`src/rtl/adc_sclk_gen_if.sv`:
```
// Control/status bundle between the ADC capture controller and adc_sclk_gen.
// master drives the configuration and measurements; slave is the generator.
interface adc_sclk_gen_if #(
  parameter int FREQ_W = 19,
  parameter int SPP_W  = 8,
  parameter int DIV_W  = 24
);
  logic [FREQ_W-1:0] freq_in;
  logic              freq_valid;
  logic [SPP_W-1:0]  spp;
  logic [1:0]        mode;
  logic [DIV_W-1:0]  fixed_div;
  logic              enable;
  logic              sclk;
  logic              sample_stb;
  logic [DIV_W-1:0]  cur_div;
  logic              busy;
  logic              div_err;

  modport master (
    output freq_in, freq_valid, spp, mode, fixed_div, enable,
    input  sclk, sample_stb, cur_div, busy, div_err
  );

  modport slave (
    input  freq_in, freq_valid, spp, mode, fixed_div, enable,
    output sclk, sample_stb, cur_div, busy, div_err
  );
endinterface

```
`src/rtl/adc_sclk_gen.sv`:
```
// Adaptive ADC sample-clock generator: divider = CLK_HZ/(freq*spp) from a
// multi-cycle restoring divider, applied to a near-50% duty clock at period wraps.
module adc_sclk_gen #(
  parameter int CLK_HZ   = 100000000,
  parameter int FREQ_W   = 19,
  parameter int SPP_W    = 8,
  parameter int DIV_W    = 24,
  parameter int DIV_MIN  = 4,
  parameter int DIV_MAX  = 16777215,
  parameter int DIV_INIT = 100
) (
  input  logic         clk_freq,
  input  logic         rstn,
  adc_sclk_gen_if.slave bus
);

  localparam int               PROD_W     = FREQ_W + SPP_W;
  localparam logic [31:0]      CLK_HZ_V   = 32'(CLK_HZ);
  localparam logic [31:0]      DIV_MIN_V  = 32'(DIV_MIN);
  localparam logic [31:0]      DIV_MAX_V  = 32'(DIV_MAX);
  localparam logic [DIV_W-1:0] DIV_INIT_V = DIV_W'(DIV_INIT);
  localparam logic [DIV_W-1:0] ONE_D      = DIV_W'(1);
  localparam logic [1:0]       MODE_ADAPT = 2'b00;
  localparam logic [1:0]       MODE_FIXED = 2'b01;

  typedef enum logic [1:0] {
    ST_IDLE  = 2'd0,
    ST_MUL   = 2'd1,
    ST_DIV   = 2'd2,
    ST_CLAMP = 2'd3
  } state_t;

  function automatic logic range_err(input logic [31:0] q);
    return (q < DIV_MIN_V) || (q > DIV_MAX_V);
  endfunction

  function automatic logic [DIV_W-1:0] clamp_div(input logic [31:0] q);
    logic [DIV_W-1:0] res;
    if (q < DIV_MIN_V) begin
      res = DIV_MIN_V[DIV_W-1:0];
    end else if (q > DIV_MAX_V) begin
      res = DIV_MAX_V[DIV_W-1:0];
    end else begin
      res = q[DIV_W-1:0];
    end
    return res;
  endfunction

  state_t            r_state;
  state_t            w_state_nxt;
  logic [FREQ_W-1:0] r_freq;
  logic [SPP_W-1:0]  r_spp;
  logic [PROD_W-1:0] r_prod;
  logic [PROD_W-1:0] r_rem;
  logic [31:0]       r_quo;
  logic [4:0]        r_bit;
  logic              r_busy;
  logic              r_div_err;
  logic [DIV_W-1:0]  r_pending_div;
  logic              r_pending_valid;

  logic [DIV_W-1:0]  r_cur_div;
  logic [DIV_W-1:0]  r_cnt;
  logic              r_sclk;
  logic              r_stb;

  logic              w_accept;
  logic [PROD_W-1:0] w_prod;
  logic              w_prod_zero;
  logic [PROD_W:0]   w_trial;
  logic              w_ge;
  logic [PROD_W-1:0] w_diff;
  logic [PROD_W-1:0] w_rem_nxt;

  logic              w_hold;
  logic [DIV_W-1:0]  w_half;
  logic              w_wrap;
  logic              w_boundary;
  logic              w_take_pending;
  logic              w_take_fixed;
  logic              w_pend_set;

  assign w_accept    = (r_state == ST_IDLE) && bus.freq_valid && (bus.mode == MODE_ADAPT);
  assign w_prod      = PROD_W'(r_freq) * PROD_W'(r_spp);
  assign w_prod_zero = (w_prod == {PROD_W{1'b0}});

  // One restoring step: shift in the next numerator bit, subtract if it fits.
  // The subtraction is done modulo 2^PROD_W; when w_ge holds the true result is < r_prod.
  assign w_trial   = {r_rem, CLK_HZ_V[r_bit]};
  assign w_ge      = (w_trial >= {1'b0, r_prod});
  assign w_diff    = w_trial[PROD_W-1:0] - r_prod;
  assign w_rem_nxt = w_ge ? w_diff : w_trial[PROD_W-1:0];

  // Computation FSM state register.
  always_ff @(posedge clk_freq or negedge rstn) begin
    if (!rstn) begin
      r_state <= ST_IDLE;
    end else begin
      r_state <= w_state_nxt;
    end
  end

  // Computation FSM next-state decode.
  always_comb begin
    w_state_nxt = r_state;
    case (r_state)
      ST_IDLE: begin
        if (w_accept) begin
          w_state_nxt = ST_MUL;
        end else begin
          w_state_nxt = ST_IDLE;
        end
      end
      ST_MUL: begin
        if (w_prod_zero) begin
          w_state_nxt = ST_IDLE;
        end else begin
          w_state_nxt = ST_DIV;
        end
      end
      ST_DIV: begin
        if (r_bit == 5'd0) begin
          w_state_nxt = ST_CLAMP;
        end else begin
          w_state_nxt = ST_DIV;
        end
      end
      ST_CLAMP: w_state_nxt = ST_IDLE;
      default:  w_state_nxt = ST_IDLE;
    endcase
  end

  // Operand latch, product, divider datapath and result/error registers.
  always_ff @(posedge clk_freq or negedge rstn) begin
    if (!rstn) begin
      r_freq        <= {FREQ_W{1'b0}};
      r_spp         <= {SPP_W{1'b0}};
      r_prod        <= {PROD_W{1'b0}};
      r_rem         <= {PROD_W{1'b0}};
      r_quo         <= 32'd0;
      r_bit         <= 5'd0;
      r_busy        <= 1'b0;
      r_div_err     <= 1'b0;
      r_pending_div <= DIV_INIT_V;
    end else begin
      case (r_state)
        ST_IDLE: begin
          if (w_accept) begin
            r_freq <= bus.freq_in;
            r_spp  <= bus.spp;
            r_busy <= 1'b1;
          end
        end
        ST_MUL: begin
          r_prod <= w_prod;
          r_rem  <= {PROD_W{1'b0}};
          r_quo  <= 32'd0;
          r_bit  <= 5'd31;
          if (w_prod_zero) begin
            r_div_err <= 1'b1;
            r_busy    <= 1'b0;
          end
        end
        ST_DIV: begin
          r_rem <= w_rem_nxt;
          r_quo <= {r_quo[30:0], w_ge};
          r_bit <= r_bit - 5'd1;
        end
        ST_CLAMP: begin
          r_pending_div <= clamp_div(r_quo);
          r_div_err     <= range_err(r_quo);
          r_busy        <= 1'b0;
        end
        default: r_busy <= 1'b0;
      endcase
    end
  end

  // Divider updates happen only at a wrap while running, so sclk phases never shrink;
  // when disabled the output is parked low and updates take effect immediately.
  assign w_hold         = bus.mode[1];
  assign w_half         = r_cur_div >> 1;
  assign w_wrap         = (r_cnt >= (r_cur_div - ONE_D));
  assign w_boundary     = bus.enable ? w_wrap : 1'b1;
  assign w_take_pending = w_boundary && (bus.mode == MODE_ADAPT) && r_pending_valid;
  assign w_take_fixed   = w_boundary && (bus.mode == MODE_FIXED);
  assign w_pend_set     = (r_state == ST_CLAMP);

  // Period counter, registered sclk/strobe, active divider and pending flag.
  always_ff @(posedge clk_freq or negedge rstn) begin
    if (!rstn) begin
      r_cnt           <= {DIV_W{1'b0}};
      r_sclk          <= 1'b0;
      r_stb           <= 1'b0;
      r_cur_div       <= DIV_INIT_V;
      r_pending_valid <= 1'b0;
    end else begin
      if (bus.enable) begin
        r_sclk <= (r_cnt < w_half);
        r_stb  <= (r_cnt == {DIV_W{1'b0}});
        r_cnt  <= w_wrap ? {DIV_W{1'b0}} : (r_cnt + ONE_D);
      end else begin
        r_sclk <= 1'b0;
        r_stb  <= 1'b0;
        r_cnt  <= {DIV_W{1'b0}};
      end

      if (w_take_fixed) begin
        r_cur_div <= clamp_div(32'(bus.fixed_div));
      end else if (w_take_pending) begin
        r_cur_div <= r_pending_div;
      end else begin
        r_cur_div <= r_cur_div;
      end

      // A fresh result wins over the clear, so one landing on a wrap waits a period.
      if (w_pend_set && !w_hold) begin
        r_pending_valid <= 1'b1;
      end else if (w_take_pending || w_hold) begin
        r_pending_valid <= 1'b0;
      end else begin
        r_pending_valid <= r_pending_valid;
      end
    end
  end

  assign bus.sclk       = r_sclk;
  assign bus.sample_stb = r_stb;
  assign bus.cur_div    = r_cur_div;
  assign bus.busy       = r_busy;
  assign bus.div_err    = r_div_err;

endmodule
```
`src/flat_wrapper.sv`:
```
// flat-port wrapper written by rule: the top's interface ports become plain ports
module adc_sclk_gen_flat 
#(
  parameter int CLK_HZ   = 100000000,
  parameter int FREQ_W   = 19,
  parameter int SPP_W    = 8,
  parameter int DIV_W    = 24,
  parameter int DIV_MIN  = 4,
  parameter int DIV_MAX  = 16777215,
  parameter int DIV_INIT = 100
)
  (clk_freq, rstn, bus_freq_in, bus_freq_valid, bus_spp, bus_mode, bus_fixed_div, bus_enable, bus_sclk, bus_sample_stb, bus_cur_div, bus_busy, bus_div_err);
  adc_sclk_gen_if #(.FREQ_W(FREQ_W), .SPP_W(SPP_W), .DIV_W(DIV_W)) bus_i ();
  input  logic clk_freq;
  input  logic rstn;
  input wire logic [$bits(bus_i.freq_in)-1:0] bus_freq_in;
  input wire logic [$bits(bus_i.freq_valid)-1:0] bus_freq_valid;
  input wire logic [$bits(bus_i.spp)-1:0] bus_spp;
  input wire logic [$bits(bus_i.mode)-1:0] bus_mode;
  input wire logic [$bits(bus_i.fixed_div)-1:0] bus_fixed_div;
  input wire logic [$bits(bus_i.enable)-1:0] bus_enable;
  output wire logic [$bits(bus_i.sclk)-1:0] bus_sclk;
  output wire logic [$bits(bus_i.sample_stb)-1:0] bus_sample_stb;
  output wire logic [$bits(bus_i.cur_div)-1:0] bus_cur_div;
  output wire logic [$bits(bus_i.busy)-1:0] bus_busy;
  output wire logic [$bits(bus_i.div_err)-1:0] bus_div_err;
  assign bus_i.freq_in = bus_freq_in;
  assign bus_i.freq_valid = bus_freq_valid;
  assign bus_i.spp = bus_spp;
  assign bus_i.mode = bus_mode;
  assign bus_i.fixed_div = bus_fixed_div;
  assign bus_i.enable = bus_enable;
  assign bus_sclk = bus_i.sclk;
  assign bus_sample_stb = bus_i.sample_stb;
  assign bus_cur_div = bus_i.cur_div;
  assign bus_busy = bus_i.busy;
  assign bus_div_err = bus_i.div_err;
  adc_sclk_gen #(.CLK_HZ(CLK_HZ), .FREQ_W(FREQ_W), .SPP_W(SPP_W), .DIV_W(DIV_W), .DIV_MIN(DIV_MIN), .DIV_MAX(DIV_MAX), .DIV_INIT(DIV_INIT)) u_core (.clk_freq(clk_freq), .rstn(rstn), .bus(bus_i));
endmodule
```
`config.mk`:
```
export PLATFORM = ihp-sg13g2
export DESIGN_NAME = adc_sclk_gen_flat
export DESIGN_NICKNAME = d
export VERILOG_FILES = /design/src/rtl/adc_sclk_gen_if.sv /design/src/rtl/adc_sclk_gen.sv /design/src/flat_wrapper.sv
export SDC_FILE = /design/constraint.sdc
export NUM_CORES = 1
export LEC_CHECK = 0
export BUFFER_PORTS_ARGS = -buffer_cell sg13g2_buf_2
export CORE_ASPECT_RATIO = 0.75
export CORE_MARGIN = 24
export CORE_UTILIZATION = 60
export CTS_CLUSTER_DIAMETER = 80
export CTS_CLUSTER_SIZE = 4
export DETAILED_ROUTE_END_ITERATION = 12
export PLACE_DENSITY = 0.76
export SYNTH_ARGS = -nofsm -noshare
export SYNTH_HDL_FRONTEND = slang
export SYNTH_SLANG_ARGS = --single-unit
export TNS_END_PERCENT = 1
```
`constraint.sdc`:
```
create_clock -name clk_freq -period 6.2 [get_ports clk_freq]
set_clock_uncertainty 0.1 [all_clocks]
set_input_delay 1.24 -clock clk_freq [delete_from_list [all_inputs] [get_ports clk_freq]]
set_output_delay 1.24 -clock clk_freq [all_outputs]
set_load 0.01 [all_outputs]
```
==> results of run 1 <==
[routing by layer]
layer   vias up  wire length (um)
Metal5        -                58
Metal4        7              2590
Metal3      570             29100
Metal1     8726                 -
Metal2     7691             31000
[cells in the final DEF (no fill, tap or decap), drive strengths merged, types with 29 or more instances in the layout]
cell and n:
buf 313, nand4 29, a221oi 39, xor2 106
a21oi 149, dfrbpq 197, nor2 160, xnor2 219
nor2b 63, nand2 387, inv 119, nand3 63
nor3 48, or2 40, a22oi 77, mux2 49
and2 60, and3 40, a21o 30, o21ai 279
nand2b 94
[registers in the layout (all words and copies together), names as in the netlist, 5 cells and up]
signal and count:
u_core.r_pending_div 24, u_core.r_rem 27, u_core.r_freq 19, u_core.r_spp 8, u_core.bus.cur_div 24, u_core.r_quo 32, u_core.r_prod 27, u_core.r_bit 5
u_core.r_cnt 24
[cells by family (layout without fill, tap and decap cells)]
| group | Yosys count | after routing | share of synthesized area |
|---|---|---|---|
| flip-flops | 197 | 197 | 0.289 |
| multiplexers | 49 | 49 | 0.0266 |
| AND/OR/NAND/NOR | 1032 | 1032 | 0.265 |
| XOR/XNOR | 325 | 325 | 0.141 |
| AO/OA/AOI/OAI | 574 | 574 | 0.171 |
| buffers and inverters | 389 | 432 | 0.108 |
[area by class of cell]
class / count / area, um2 / area share
clock buffers: 49 / 1500 / 0.0442
clock inverters: 5 / 27.2 / 0.000799
inverters: 114 / 622 / 0.0183
multi-input cells: 1980 / 20200 / 0.593
flip-flops and latches: 197 / 9650 / 0.283
repair buffers: 264 / 2070 / 0.0607
[cells in the mapped netlist, drive strengths merged, types with 30 or more instances]
cell type	n
nor2	160
nand3	63
buf	275
o21ai	279
or2	40
and3	40
nor2b	63
and2	60
a221oi	39
xnor2	219
dfrbpq	197
nor3	48
inv	114
xor2	106
a22oi	77
mux2	49
a21o	30
a21oi	149
nand2b	94
nand2	387
[worst min-delay path by stage]
| stage | end | start |
|---|---|---|
| after CTS | u_core.r_prod[21] | u_core.r_prod[21] |
| final | u_core.r_prod[21] | u_core.r_prod[21] |
| after global routing | u_core.r_pending_div[3] | u_core.r_pending_div[3] |
| after global placement | u_core.r_prod[21] | u_core.r_prod[21] |
| after floorplan | u_core.r_prod[21] | u_core.r_prod[21] |
| after detailed placement | u_core.r_prod[21] | u_core.r_prod[21] |
[per-stage QoR]
| step | worst slack (ns) | area (um2) | utilization | hold WS [ns] |
|---|---|---|---|---|
| after floorplan | 3.11 | 33500 | - | 0.163 |
| after global placement | 2.17 | 32500 | 0.596 | 0.176 |
| after detailed placement | 1.91 | 32500 | 0.596 | 0.182 |
| after CTS | 1.81 | 34100 | 0.624 | 0.191 |
| after global routing | 1.42 | 34100 | 0.624 | 0.216 |
| final | 1.68 | 34100 | 0.624 | 0.192 |
[worst register-to-register path: stages (launching register included)]
cell,delay [ns]
dfrbpq_1,0.21
buf_1,0.18
buf_1,0.20
buf_1,0.21
buf_1,0.21
buf_1,0.23
nand2_2,0.11
xnor2_1,0.12
xnor2_1,0.17
xnor2_1,0.17
xor2_1,0.23
nor3_1,0.09
a221oi_1,0.27
xor2_1,0.20
xnor2_1,0.26
nand3_1,0.12
or4_1,0.31
nand3_1,0.11
a21oi_1,0.07
nor3_1,0.17
xor2_1,0.17
and4_1,0.21
nand4_1,0.11
a221oi_1,0.13
==> summary.md, run 1 <==
| Metric | Value |
|---|---|
| Status | complete, but fails checks |
| Failing checks | max-fanout violations |
| RSZ-0062 raised after global routing | no |
| Setup TNS Final | 0 ns |
| Slowest stage delay, CP | 0.31 ns |
| Post-Syn Instances | 2566 |
| First drt pass iteration count | 5 |
| CP bufs+invs | 5 |
| Worst reg2reg path endpoint | u_core.bus.div_err |
| Layer with the highest usage | Metal2 |
| Synthesized area | 33500 um2 |
| Die area | just over 80000 um2 |
| R2R Setup Slk | 1.68 ns |
| CP top delay family | XOR/XNOR gates |
| Row count | 53 |
| Tap cells | 0 |
| Share of cells above drive strength 1 | 0.0705 |
| PortBufs | 84 |
| Cells after DPL | between 2k and 3k |
| Crit path launch type | flop |
| Worst Path Required | 6.34 ns |
| Max Cap Violations | 0 |
| Critical path class | flop to flop |
| Area Growth Syn to Fin | 1.83% |
| Vias/cell | about 6.5 |
| CTS root buf | buf_8 |
| Skew-Pair Late Insertion Delay | ~0.38 ns |
| GR Metal4 Demand/Resource | 0.00161 |
| CTS tree | done |
| First-pass GRT wire length | between 100000 and 150000 um |
| Max-fanout violation count | 1 |
| CP Depth | 23 |
| Starting density of the core | 0.612 |
| Gpl congestion | 0.476 |
| Total Routing Usage GR | 0.100 |
| CP max-delay cell | or4_1 |
| GR Util Metal2 | 0.237 |
| Tightest Pin Transition | 0.446 ns |
| Resized Gates After CTS | 0 |
| Endpoints failing setup | 0 |
| Synth Register Bits | 197 |
| Ys Warns | 1 |
| Gr ovfl total | 0 |
| Initial antenna violation count | 0 |
| CP most frequent cell | buf_1 |
| Sequential fraction of the synthesis area | 0.289 |
| R2R cell count | 23 |
| Area leader, netlist | dfrbpq_1 |
| Post-DP HPWL | 49800 um |
| Syn Area/Cell | between 10 and 15 um2 |
| CP Max Fanout | 8 |
| Cell variety after synth | 38 |
| Tcrit/Tclk final | 0.728 |
| Cells along the critical path | buf_1 -> buf_1 -> buf_1 -> buf_1 -> buf_1 -> nand2_2 -> xnor2_1 -> xnor2_1 -> xnor2_1 -> xor2_1 -> nor3_1 -> a221oi_1 -> xor2_1 -> xnor2_1 -> nand3_1 -> or4_1 -> nand3_1 -> a21oi_1 -> nor3_1 -> xor2_1 -> and4_1 -> nand4_1 -> a221oi_1 |
| CP Data Arrival Time | 4.66 ns |
| Die Wd | between 300 and 400 um |
| DRT antenna net count | 0 |
| Fin cells | 2609 |
| Fillers | 2925 |
| Max Slew Vio Count | 0 |
| Final Critical Period | 4.52 ns |
| Core area | 54600 um2 |
| Hold buffer count at CTS | 0 |
| CP endpoint kind | flop |
| DRC viols | 0 |
| Routed WL | 62700 um |
| Clock Tree Buf Depth | 3 |
| Hold depth | 2 |
| Reg-to-Reg Start | u_core.r_spp[4] |
| CTS H-tree lvls | 5 |
| Max_slew headroom | 0.822 |
| # nets final | between 2k and 3k |
| Top-Level Pins | 85 |
| Clk pin slew, worst setup/hold paths | approximately 0.040 ns |
| Syn Nets | 2623 |
| Fin. Hold Viols | 0 |
| Clk sinks | ~200 |
| Postcts setup bufs | 0 |
| Worst Setup EP | u_core.bus.div_err |
| Fmax | around 0.22 GHz |
| Total CTS buffers | 49 |
| WL/cell | 24.0 um |
| Top_reg_cell synth | dfrbpq_1 |
| Critical Path Source | u_core.r_spp[4] |
| Grt Metal3 use | 0.169 |
| ANT cells | 0 |
| Routed via count | 17.0k |
| Largest net degree at the start of global routing | 17 |
| Hold Crit Class | flop to flop |
| Top post-synthesis cells by area | dfrbpq_1 29%, xnor2_1 9.5%, nand2_1 7.7%, o21ai_1 7.6%, xor2_1 4.6% |
| Starting DRT DRC Count | 1080 |
| Die Y | 252 um |
| Vias in the first global route | ~17k |
| Post-synth top area share | 0.289 |
Power of run 1 is left out: the tool's default activity adds up to more than one toggle a clock period on the data nets, which glitch-free logic cannot reach.
==> run 2, diff against run 1 <==
==> constraint.sdc (replaced) <==
create_clock -name clk_freq -period 4.56 [get_ports clk_freq]
set_clock_uncertainty 0.1 [all_clocks]
set_input_delay 0.912 -clock clk_freq [delete_from_list [all_inputs] [get_ports clk_freq]]
set_output_delay 0.912 -clock clk_freq [all_outputs]
set_load 0.01 [all_outputs]
==> run 2 against run 1 <==
Net effect:
- the flow still finishes with violations (max-fanout violations)
- global-route usage rose by 0.090 points
- core utilization grew 0.18 points
- setup slack got worse by 1.3 ns
- non-clock buffer count rose by 12
- clock-buffer cell count unchanged
- largest cell class unchanged
==> summary.md, run 2 (synthesis results as in run 1) <==
| Metric | Value |
|---|---|
| Status | complete, but fails checks (unchanged) |
| Failing checks | max-fanout violations (unchanged) |
| CP max-delay cell | dfrbpq_1 (was or4_1) |
| Max_slew headroom | 0.825 (was 0.822) |
| Clock Tree Buf Depth | 3 (unchanged) |
| Multi-input gate area | 20200 um2 (unchanged) |
| CTS tree | done (unchanged) |
| Post-DP HPWL | 50600 um (was 49800 um) |
| Die area | 81000 um2 (unchanged) |
| Fin Hold WS | 0.182 ns (was 0.192 ns) |
| CP Max Fanout | 8 (unchanged) |
| First drt pass iteration count | 5 (unchanged) |
| Placed cell area | 32600 um2 (was 32500 um2) |
| Final Critical Period | 4.17 ns (was 4.52 ns) |
| Reg-to-Reg Start | u_core.r_spp[2] (was u_core.r_spp[4]) |
| Commonest non-fill, non-tap cell in the layout | nand2_1 (unchanged) |
| Slowest stage delay, CP | 0.31 ns (about the same) |
| Fmax | 0.240 GHz (was 0.221 GHz) |
| Commonest non-fill, non-tap cells in the layout | 355 x nand2_1, 279 x o21ai_1, 219 x xnor2_1 (unchanged) |
| WL/cell | 24.1 um (was 24.0 um) |
| Resized Gates After CTS | 0 (unchanged) |
| Die Y | 252 um (unchanged) |
| CP Data Arrival Time | 4.29 ns (was 4.66 ns) |
| First-pass GRT wire length | 104000 um (was 103000 um) |
| Top-Level Pins | 85 (unchanged) |
| CTS root buf | buf_8 (unchanged) |
| Vias/cell | 6.42 (was 6.51) |
| Clk sinks | 197 (unchanged) |
| ANT cells | 0 (unchanged) |
| DRT antenna net count | 0 (unchanged) |
| Area Growth Syn to Fin | 2.13% (was 1.83%) |
| R2R Setup Slk | 0.39 ns (was 1.68 ns) |
| Max Slew Vio Count | 0 (unchanged) |
| Worst Setup EP | u_core.bus.div_err (unchanged) |
| Routed WL | 63300 um (was 62700 um) |
| CP bufs+invs | 1 (was 5) |
| CP endpoint kind | flop (unchanged) |
| Initial antenna violation count | 0 (unchanged) |
| Setup TNS Final | 0 ns (unchanged) |
| # nets final | 2675 (was 2663) |
| Hold Crit Class | flop to flop (unchanged) |
| Worst reg2reg path endpoint | u_core.bus.div_err (unchanged) |
| Max Cap Violations | 0 (unchanged) |
| Die Wd | 321 um (unchanged) |
| Fin. Hold Viols | 0 (unchanged) |
| Reg area | 9650 um2 (unchanged) |
| Max-fanout violation count | 1 (unchanged) |
| Crit path launch type | flop (unchanged) |
| Tightest Pin Transition | 0.439 ns (was 0.446 ns) |
| Vias in the first global route | 16.8k (was 16.7k) |
| Gpl congestion | 0.477 (was 0.476) |
| CP top delay family | simple AND/OR/NAND/NOR gates (was XOR/XNOR gates) |
| Final Cell Area | 34200 um2 (was 34100 um2) |
| Fillers | 2958 (was 2925) |
| Largest register FFs | 32 (unchanged) |
| PortBufs | 84 (unchanged) |
| Critical path class | flop to flop (unchanged) |
| Largest net degree at the start of global routing | 17 (unchanged) |
| Cells along the critical path | buf_1 -> and2_1 -> nand2b_1 -> xnor2_1 -> xnor2_1 -> nor2b_1 -> or3_1 -> a221oi_1 -> a21oi_2 -> a221oi_1 -> a22oi_1 -> o21ai_1 -> xnor2_1 -> nand4_1 -> nor4_1 -> and4_1 -> nand4_1 -> a221oi_1 (was buf_1 -> buf_1 -> buf_1 -> buf_1 -> buf_1 -> nand2_2 -> xnor2_1 -> xnor2_1 -> xnor2_1 -> xor2_1 -> nor3_1 -> a221oi_1 -> xor2_1 -> xnor2_1 -> nand3_1 -> or4_1 -> nand3_1 -> a21oi_1 -> nor3_1 -> xor2_1 -> and4_1 -> nand4_1 -> a221oi_1) |
| Starting DRT DRC Count | 1028 (was 1080) |
| Total CTS buffers | 49 (unchanged) |
| R2R cell count | 18 (was 23) |
| Share of cells above drive strength 1 | 0.0713 (was 0.0705) |
| Tap cells | 0 (unchanged) |
| Largest registers | u_core.r_quo x32, u_core.r_prod x27, u_core.r_rem x27 (unchanged) |
| DRC viols | 0 (unchanged) |
| Endpoints failing setup | 0 (unchanged) |
| Largest Register | u_core.r_quo (unchanged) |
| Final Core Density | 0.625 (was 0.624) |
| Routed via count | 16.8k (was 17.0k) |
| Core area | 54600 um2 (unchanged) |
| Skew-Pair Late Insertion Delay | 0.38 ns (about the same) |
| CTS H-tree lvls | 5 (unchanged) |
| Worst Path Required | 4.69 ns (was 6.34 ns) |
| Hold buffer count at CTS | 0 (unchanged) |
| Clk pin slew, worst setup/hold paths | 0.03 ns (was 0.04 ns) |
| Critical Path Source | u_core.r_spp[2] (was u_core.r_spp[4]) |
| CP Depth | 18 (was 23) |
| Gr ovfl total | 0 (unchanged) |
| Starting density of the core | 0.612 (unchanged) |
| Total Routing Usage GR | 0.101 (was 0.100) |
| Tcrit/Tclk final | 0.914 (was 0.728) |
| Row count | 53 (unchanged) |
==> run 2: cell types whose count changed in the layout (fill, tap and decap cells not counted), sizes merged <==
| cell | previous run | this run |
|---|---|---|
| buf | 313 | 325 |
==> run 2: area by class of cell <==
cell class                 count  share of cell area
multi-input combinational   1980               0.591
sequential                   197               0.282
timing repair buffer         276              0.0634
clock buffer                  49              0.0440
inverter                     114              0.0182
clock inverter                 5            0.000797
==> run 2: worst min-delay path by stage <==
stage | startpoint | to | slack, ns | cells past startpoint
6_report | u_core.r_prod[21] | u_core.r_prod[21] | 0.18 | 2
5_1_grt | u_core.r_prod[21] | u_core.r_prod[21] | 0.20 | 2
4_1_cts | u_core.r_prod[21] | u_core.r_prod[21] | 0.19 | 2
3_5_place_dp | u_core.r_prod[21] | u_core.r_prod[21] | 0.18 | 2
3_3_place_gp | u_core.r_prod[21] | u_core.r_prod[21] | 0.17 | 2
2_1_floorplan | u_core.r_prod[21] | u_core.r_prod[21] | 0.16 | 2
==> run 2: per-stage QoR <==
stage	setup WS, ns	std cells
after floorplan	1.47	2566
after global placement	0.581	2562
after detailed placement	0.413	2562
after CTS	0.368	2616
after global routing	-0.0113	2621
final	0.393	2621
==> run 2: worst reg2reg max path, delay by kind of cell, from the launching register on <==
family	cells	stage delay, ns
AOI/OAI and AO/OA	6	1.44
buffers and inverters	1	0.21
xor gates and xnor gates	3	0.49
and+or+nand+nor	8	1.46
DFF	1	0.31
==> run 2: routing by layer <==
| layer | routed length [um] | vias up | track usage |
|---|---|---|---|
| Metal5 | 14 | - | 0 |
| Metal4 | 2200 | 5 | 0.00125 |
| Metal3 | 29200 | 476 | 0.171 |
| Metal2 | 31900 | 7583 | 0.239 |
| Metal1 | - | 8758 | - |
==> run 2: timing repair <==
item,CTS,global route
setup endpoints to repair,0,3
hold endpoints to repair,0,0
setup buffers,0,5
Power of run 2 is left out for the same reason.
==> run 3, diff against run 2 <==
==> constraint.sdc (replaced) <==
create_clock -name clk_freq -period 4.4 [get_ports clk_freq]
set_clock_uncertainty 0.1 [all_clocks]
set_input_delay 0.88 -clock clk_freq [delete_from_list [all_inputs] [get_ports clk_freq]]
set_output_delay 0.88 -clock clk_freq [all_outputs]
set_load 0.01 [all_outputs]
==> run 3 against run 2 <==
Net effect:
- the flow still finishes with violations (max-fanout violations)
- critical path type unchanged
- non-clock buffer count grew 4
- register-to-register slack about the same
- cell area up 0.13%
- via count increased by 0.45%
- highest routed layer unchanged
- critical path depth grew 3
- final cell count increased by 0.15%
- routed wire length barely moved
- setup slack got worse by 0.0057 ns
- die area stayed put
==> summary.md, run 3 (synthesis results as in run 1) <==
| Metric | Value |
|---|---|
| Critical path class | flop to flop (unchanged) |
| CP endpoint kind | flop (unchanged) |
| Vias in the first global route | 16.6k (was 16.8k) |
| Clock Tree Buf Depth | 3 (unchanged) |
| Worst Setup EP | u_core.bus.div_err (unchanged) |
| Initial antenna violation count | 0 (unchanged) |
| Largest register FFs | 32 (unchanged) |
| Hold Crit Class | flop to flop (unchanged) |
| ANT cells | 0 (unchanged) |
| Final Critical Period | 4.01 ns (was 4.17 ns) |
| DRC viols | 0 (unchanged) |
| Endpoints failing setup | 0 (unchanged) |
| CTS tree | done (unchanged) |
| Setup WS post-layout | 0.387 ns (was 0.393 ns) |
| CP Data Arrival Time | 4.16 ns (was 4.29 ns) |
| Fmax | 0.249 GHz (was 0.240 GHz) |
| Area Growth Syn to Fin | 2.26% (was 2.13%) |
| Routed WL | 63300 um (about the same) |
| Core area | 54600 um2 (unchanged) |
| Max Slew Vio Count | 0 (unchanged) |
| WL/cell | 24.1 um (about the same) |
| Wire length on Metal3 | 29300 um (was 29200 um) |
| Tap cells | 0 (unchanged) |
| Commonest non-fill, non-tap cell in the layout | nand2_1 (unchanged) |
| R2R cell count | 21 (was 18) |
| Starting density of the core | 0.612 (unchanged) |
| Total Routing Usage GR | 0.100 (was 0.101) |
| Fin. Hold Viols | 0 (unchanged) |
| Reg-to-Reg Start | u_core.r_freq[3] (was u_core.r_spp[2]) |
| Post-Place Worst Slack | 0.385 ns (was 0.413 ns) |
| Failing checks | max-fanout violations (unchanged) |
| R2R Setup Slk | 0.39 ns (about the same) |
| Max-fanout violation count | 1 (unchanged) |
| Tightest Pin Transition | 0.436 ns (was 0.439 ns) |
| Crit path launch type | flop (unchanged) |
| Top-Level Pins | 85 (unchanged) |
| Starting DRT DRC Count | 948 (was 1028) |
| Worst reg2reg path endpoint | u_core.bus.div_err (unchanged) |
| CP Max Fanout | 8 (unchanged) |
| Share of cells above drive strength 1 | 0.0724 (was 0.0713) |
| Fillers | 2925 (was 2958) |
| CTS H-tree lvls | 5 (unchanged) |
| CTS root buf | buf_8 (unchanged) |
| Metal2 wire length | 32000 um (was 31900 um) |
| Row count | 53 (unchanged) |
| Total CTS buffers | 49 (unchanged) |
| Hold depth | 2 (unchanged) |
| Status | complete, but fails checks (unchanged) |
| Gpl congestion | 0.485 (was 0.477) |
| Largest net degree at the start of global routing | 17 (unchanged) |
| Clk sinks | 197 (unchanged) |
| Gr ovfl total | 0 (unchanged) |
| First-pass GRT wire length | 102000 um (was 104000 um) |
| DRT antenna net count | 0 (unchanged) |
| # nets final | 2679 (was 2675) |
| Die Y | 252 um (unchanged) |
| Max_slew headroom | 0.826 (was 0.825) |
| Hold Path Origin | u_core.r_prod[21] (unchanged) |
| Critical Path Source | u_core.r_freq[3] (was u_core.r_spp[2]) |
| Post-DP HPWL | 50000 um (was 50600 um) |
| WL Metal4 | 2050 um (was 2200 um) |
| PortBufs | 84 (unchanged) |
| Largest registers | u_core.r_quo x32, u_core.r_prod x27, u_core.r_rem x27 (unchanged) |
| Max Cap Violations | 0 (unchanged) |
| Die area | 81000 um2 (unchanged) |
| Die Wd | 321 um (unchanged) |
| Clk pin slew, worst setup/hold paths | 0.04 ns (was 0.03 ns) |
| Skew-Pair Late Insertion Delay | 0.38 ns (about the same) |
| Commonest non-fill, non-tap cells in the layout | 355 x nand2_1, 279 x o21ai_1, 219 x xnor2_1 (unchanged) |
| Routed via count | 16.9k (was 16.8k) |
| First drt pass iteration count | 5 (unchanged) |
| Tcrit/Tclk final | 0.912 (was 0.914) |
| Worst Path Required | 4.54 ns (was 4.69 ns) |
| Vias/cell | 6.44 (was 6.42) |
| Largest Register | u_core.r_quo (unchanged) |
[run 3: changes by cell type in the layout (fill, tap and decap cells not counted), sizes merged]
cell,change
buf,+4
[run 3: worst min path at each step]
stage | slack (ns) | to
2_1_floorplan | 0.16 | u_core.r_prod[21]
3_3_place_gp | 0.17 | u_core.r_rem[6]
3_5_place_dp | 0.18 | u_core.r_prod[21]
4_1_cts | 0.19 | u_core.r_prod[21]
5_1_grt | 0.21 | u_core.r_prod[21]
6_report | 0.19 | u_core.r_prod[21]
[run 3: critical path, stage by stage, from the launching register on]
cell,delay [ns]
dfrbpq_1,0.27
buf_1,0.22
buf_1,0.17
nand2_1,0.08
xor2_1,0.11
xnor2_1,0.22
o21ai_1,0.24
a22oi_1,0.11
xnor2_1,0.16
xnor2_1,0.14
xnor2_1,0.14
or2_1,0.15
a221oi_1,0.26
a22oi_1,0.24
or4_1,0.33
a21oi_2,0.12
nor3_1,0.06
nor3_1,0.14
xor2_1,0.17
and4_1,0.20
nand4_1,0.10
a221oi_1,0.13
[run 3: layer usage]
| metal | share of wire | track usage |
|---|---|---|
| Metal2 | 0.51 | 0.237 |
| Metal3 | 0.46 | 0.169 |
| Metal5 | 0.00021 | 0 |
| Metal4 | 0.032 | 0.00104 |
[run 3: layout make-up]
cell class	instances	area (um2)	area share
clock buffers	49	1500	0.0440
clock inverters	5	27.2	0.000796
inverters	114	622	0.0182
multi-input cells	1980	20200	0.590
flip-flops and latches	197	9650	0.282
repair buffers	280	2210	0.0646
[run 3: repair_timing]
action                     CTS  global route
setup buffers                0            11
gates resized for setup      0             1
setup endpoints to repair    0             3
hold buffers                 0             0
[run 3: through the flow]
step	setup TNS [ns]	area [um2]	hold WS [ns]	util	instances
final	0	34200	0.186	0.626	2625
after global routing	-0.00648	34200	0.210	0.626	2625
after CTS	0	34100	0.188	0.625	2614
after detailed placement	0	32600	0.180	0.597	2560
after global placement	0	32600	0.174	0.597	2560
after floorplan	0	33500	0.163	-	2566
Power of run 3 is left out for the same reason.
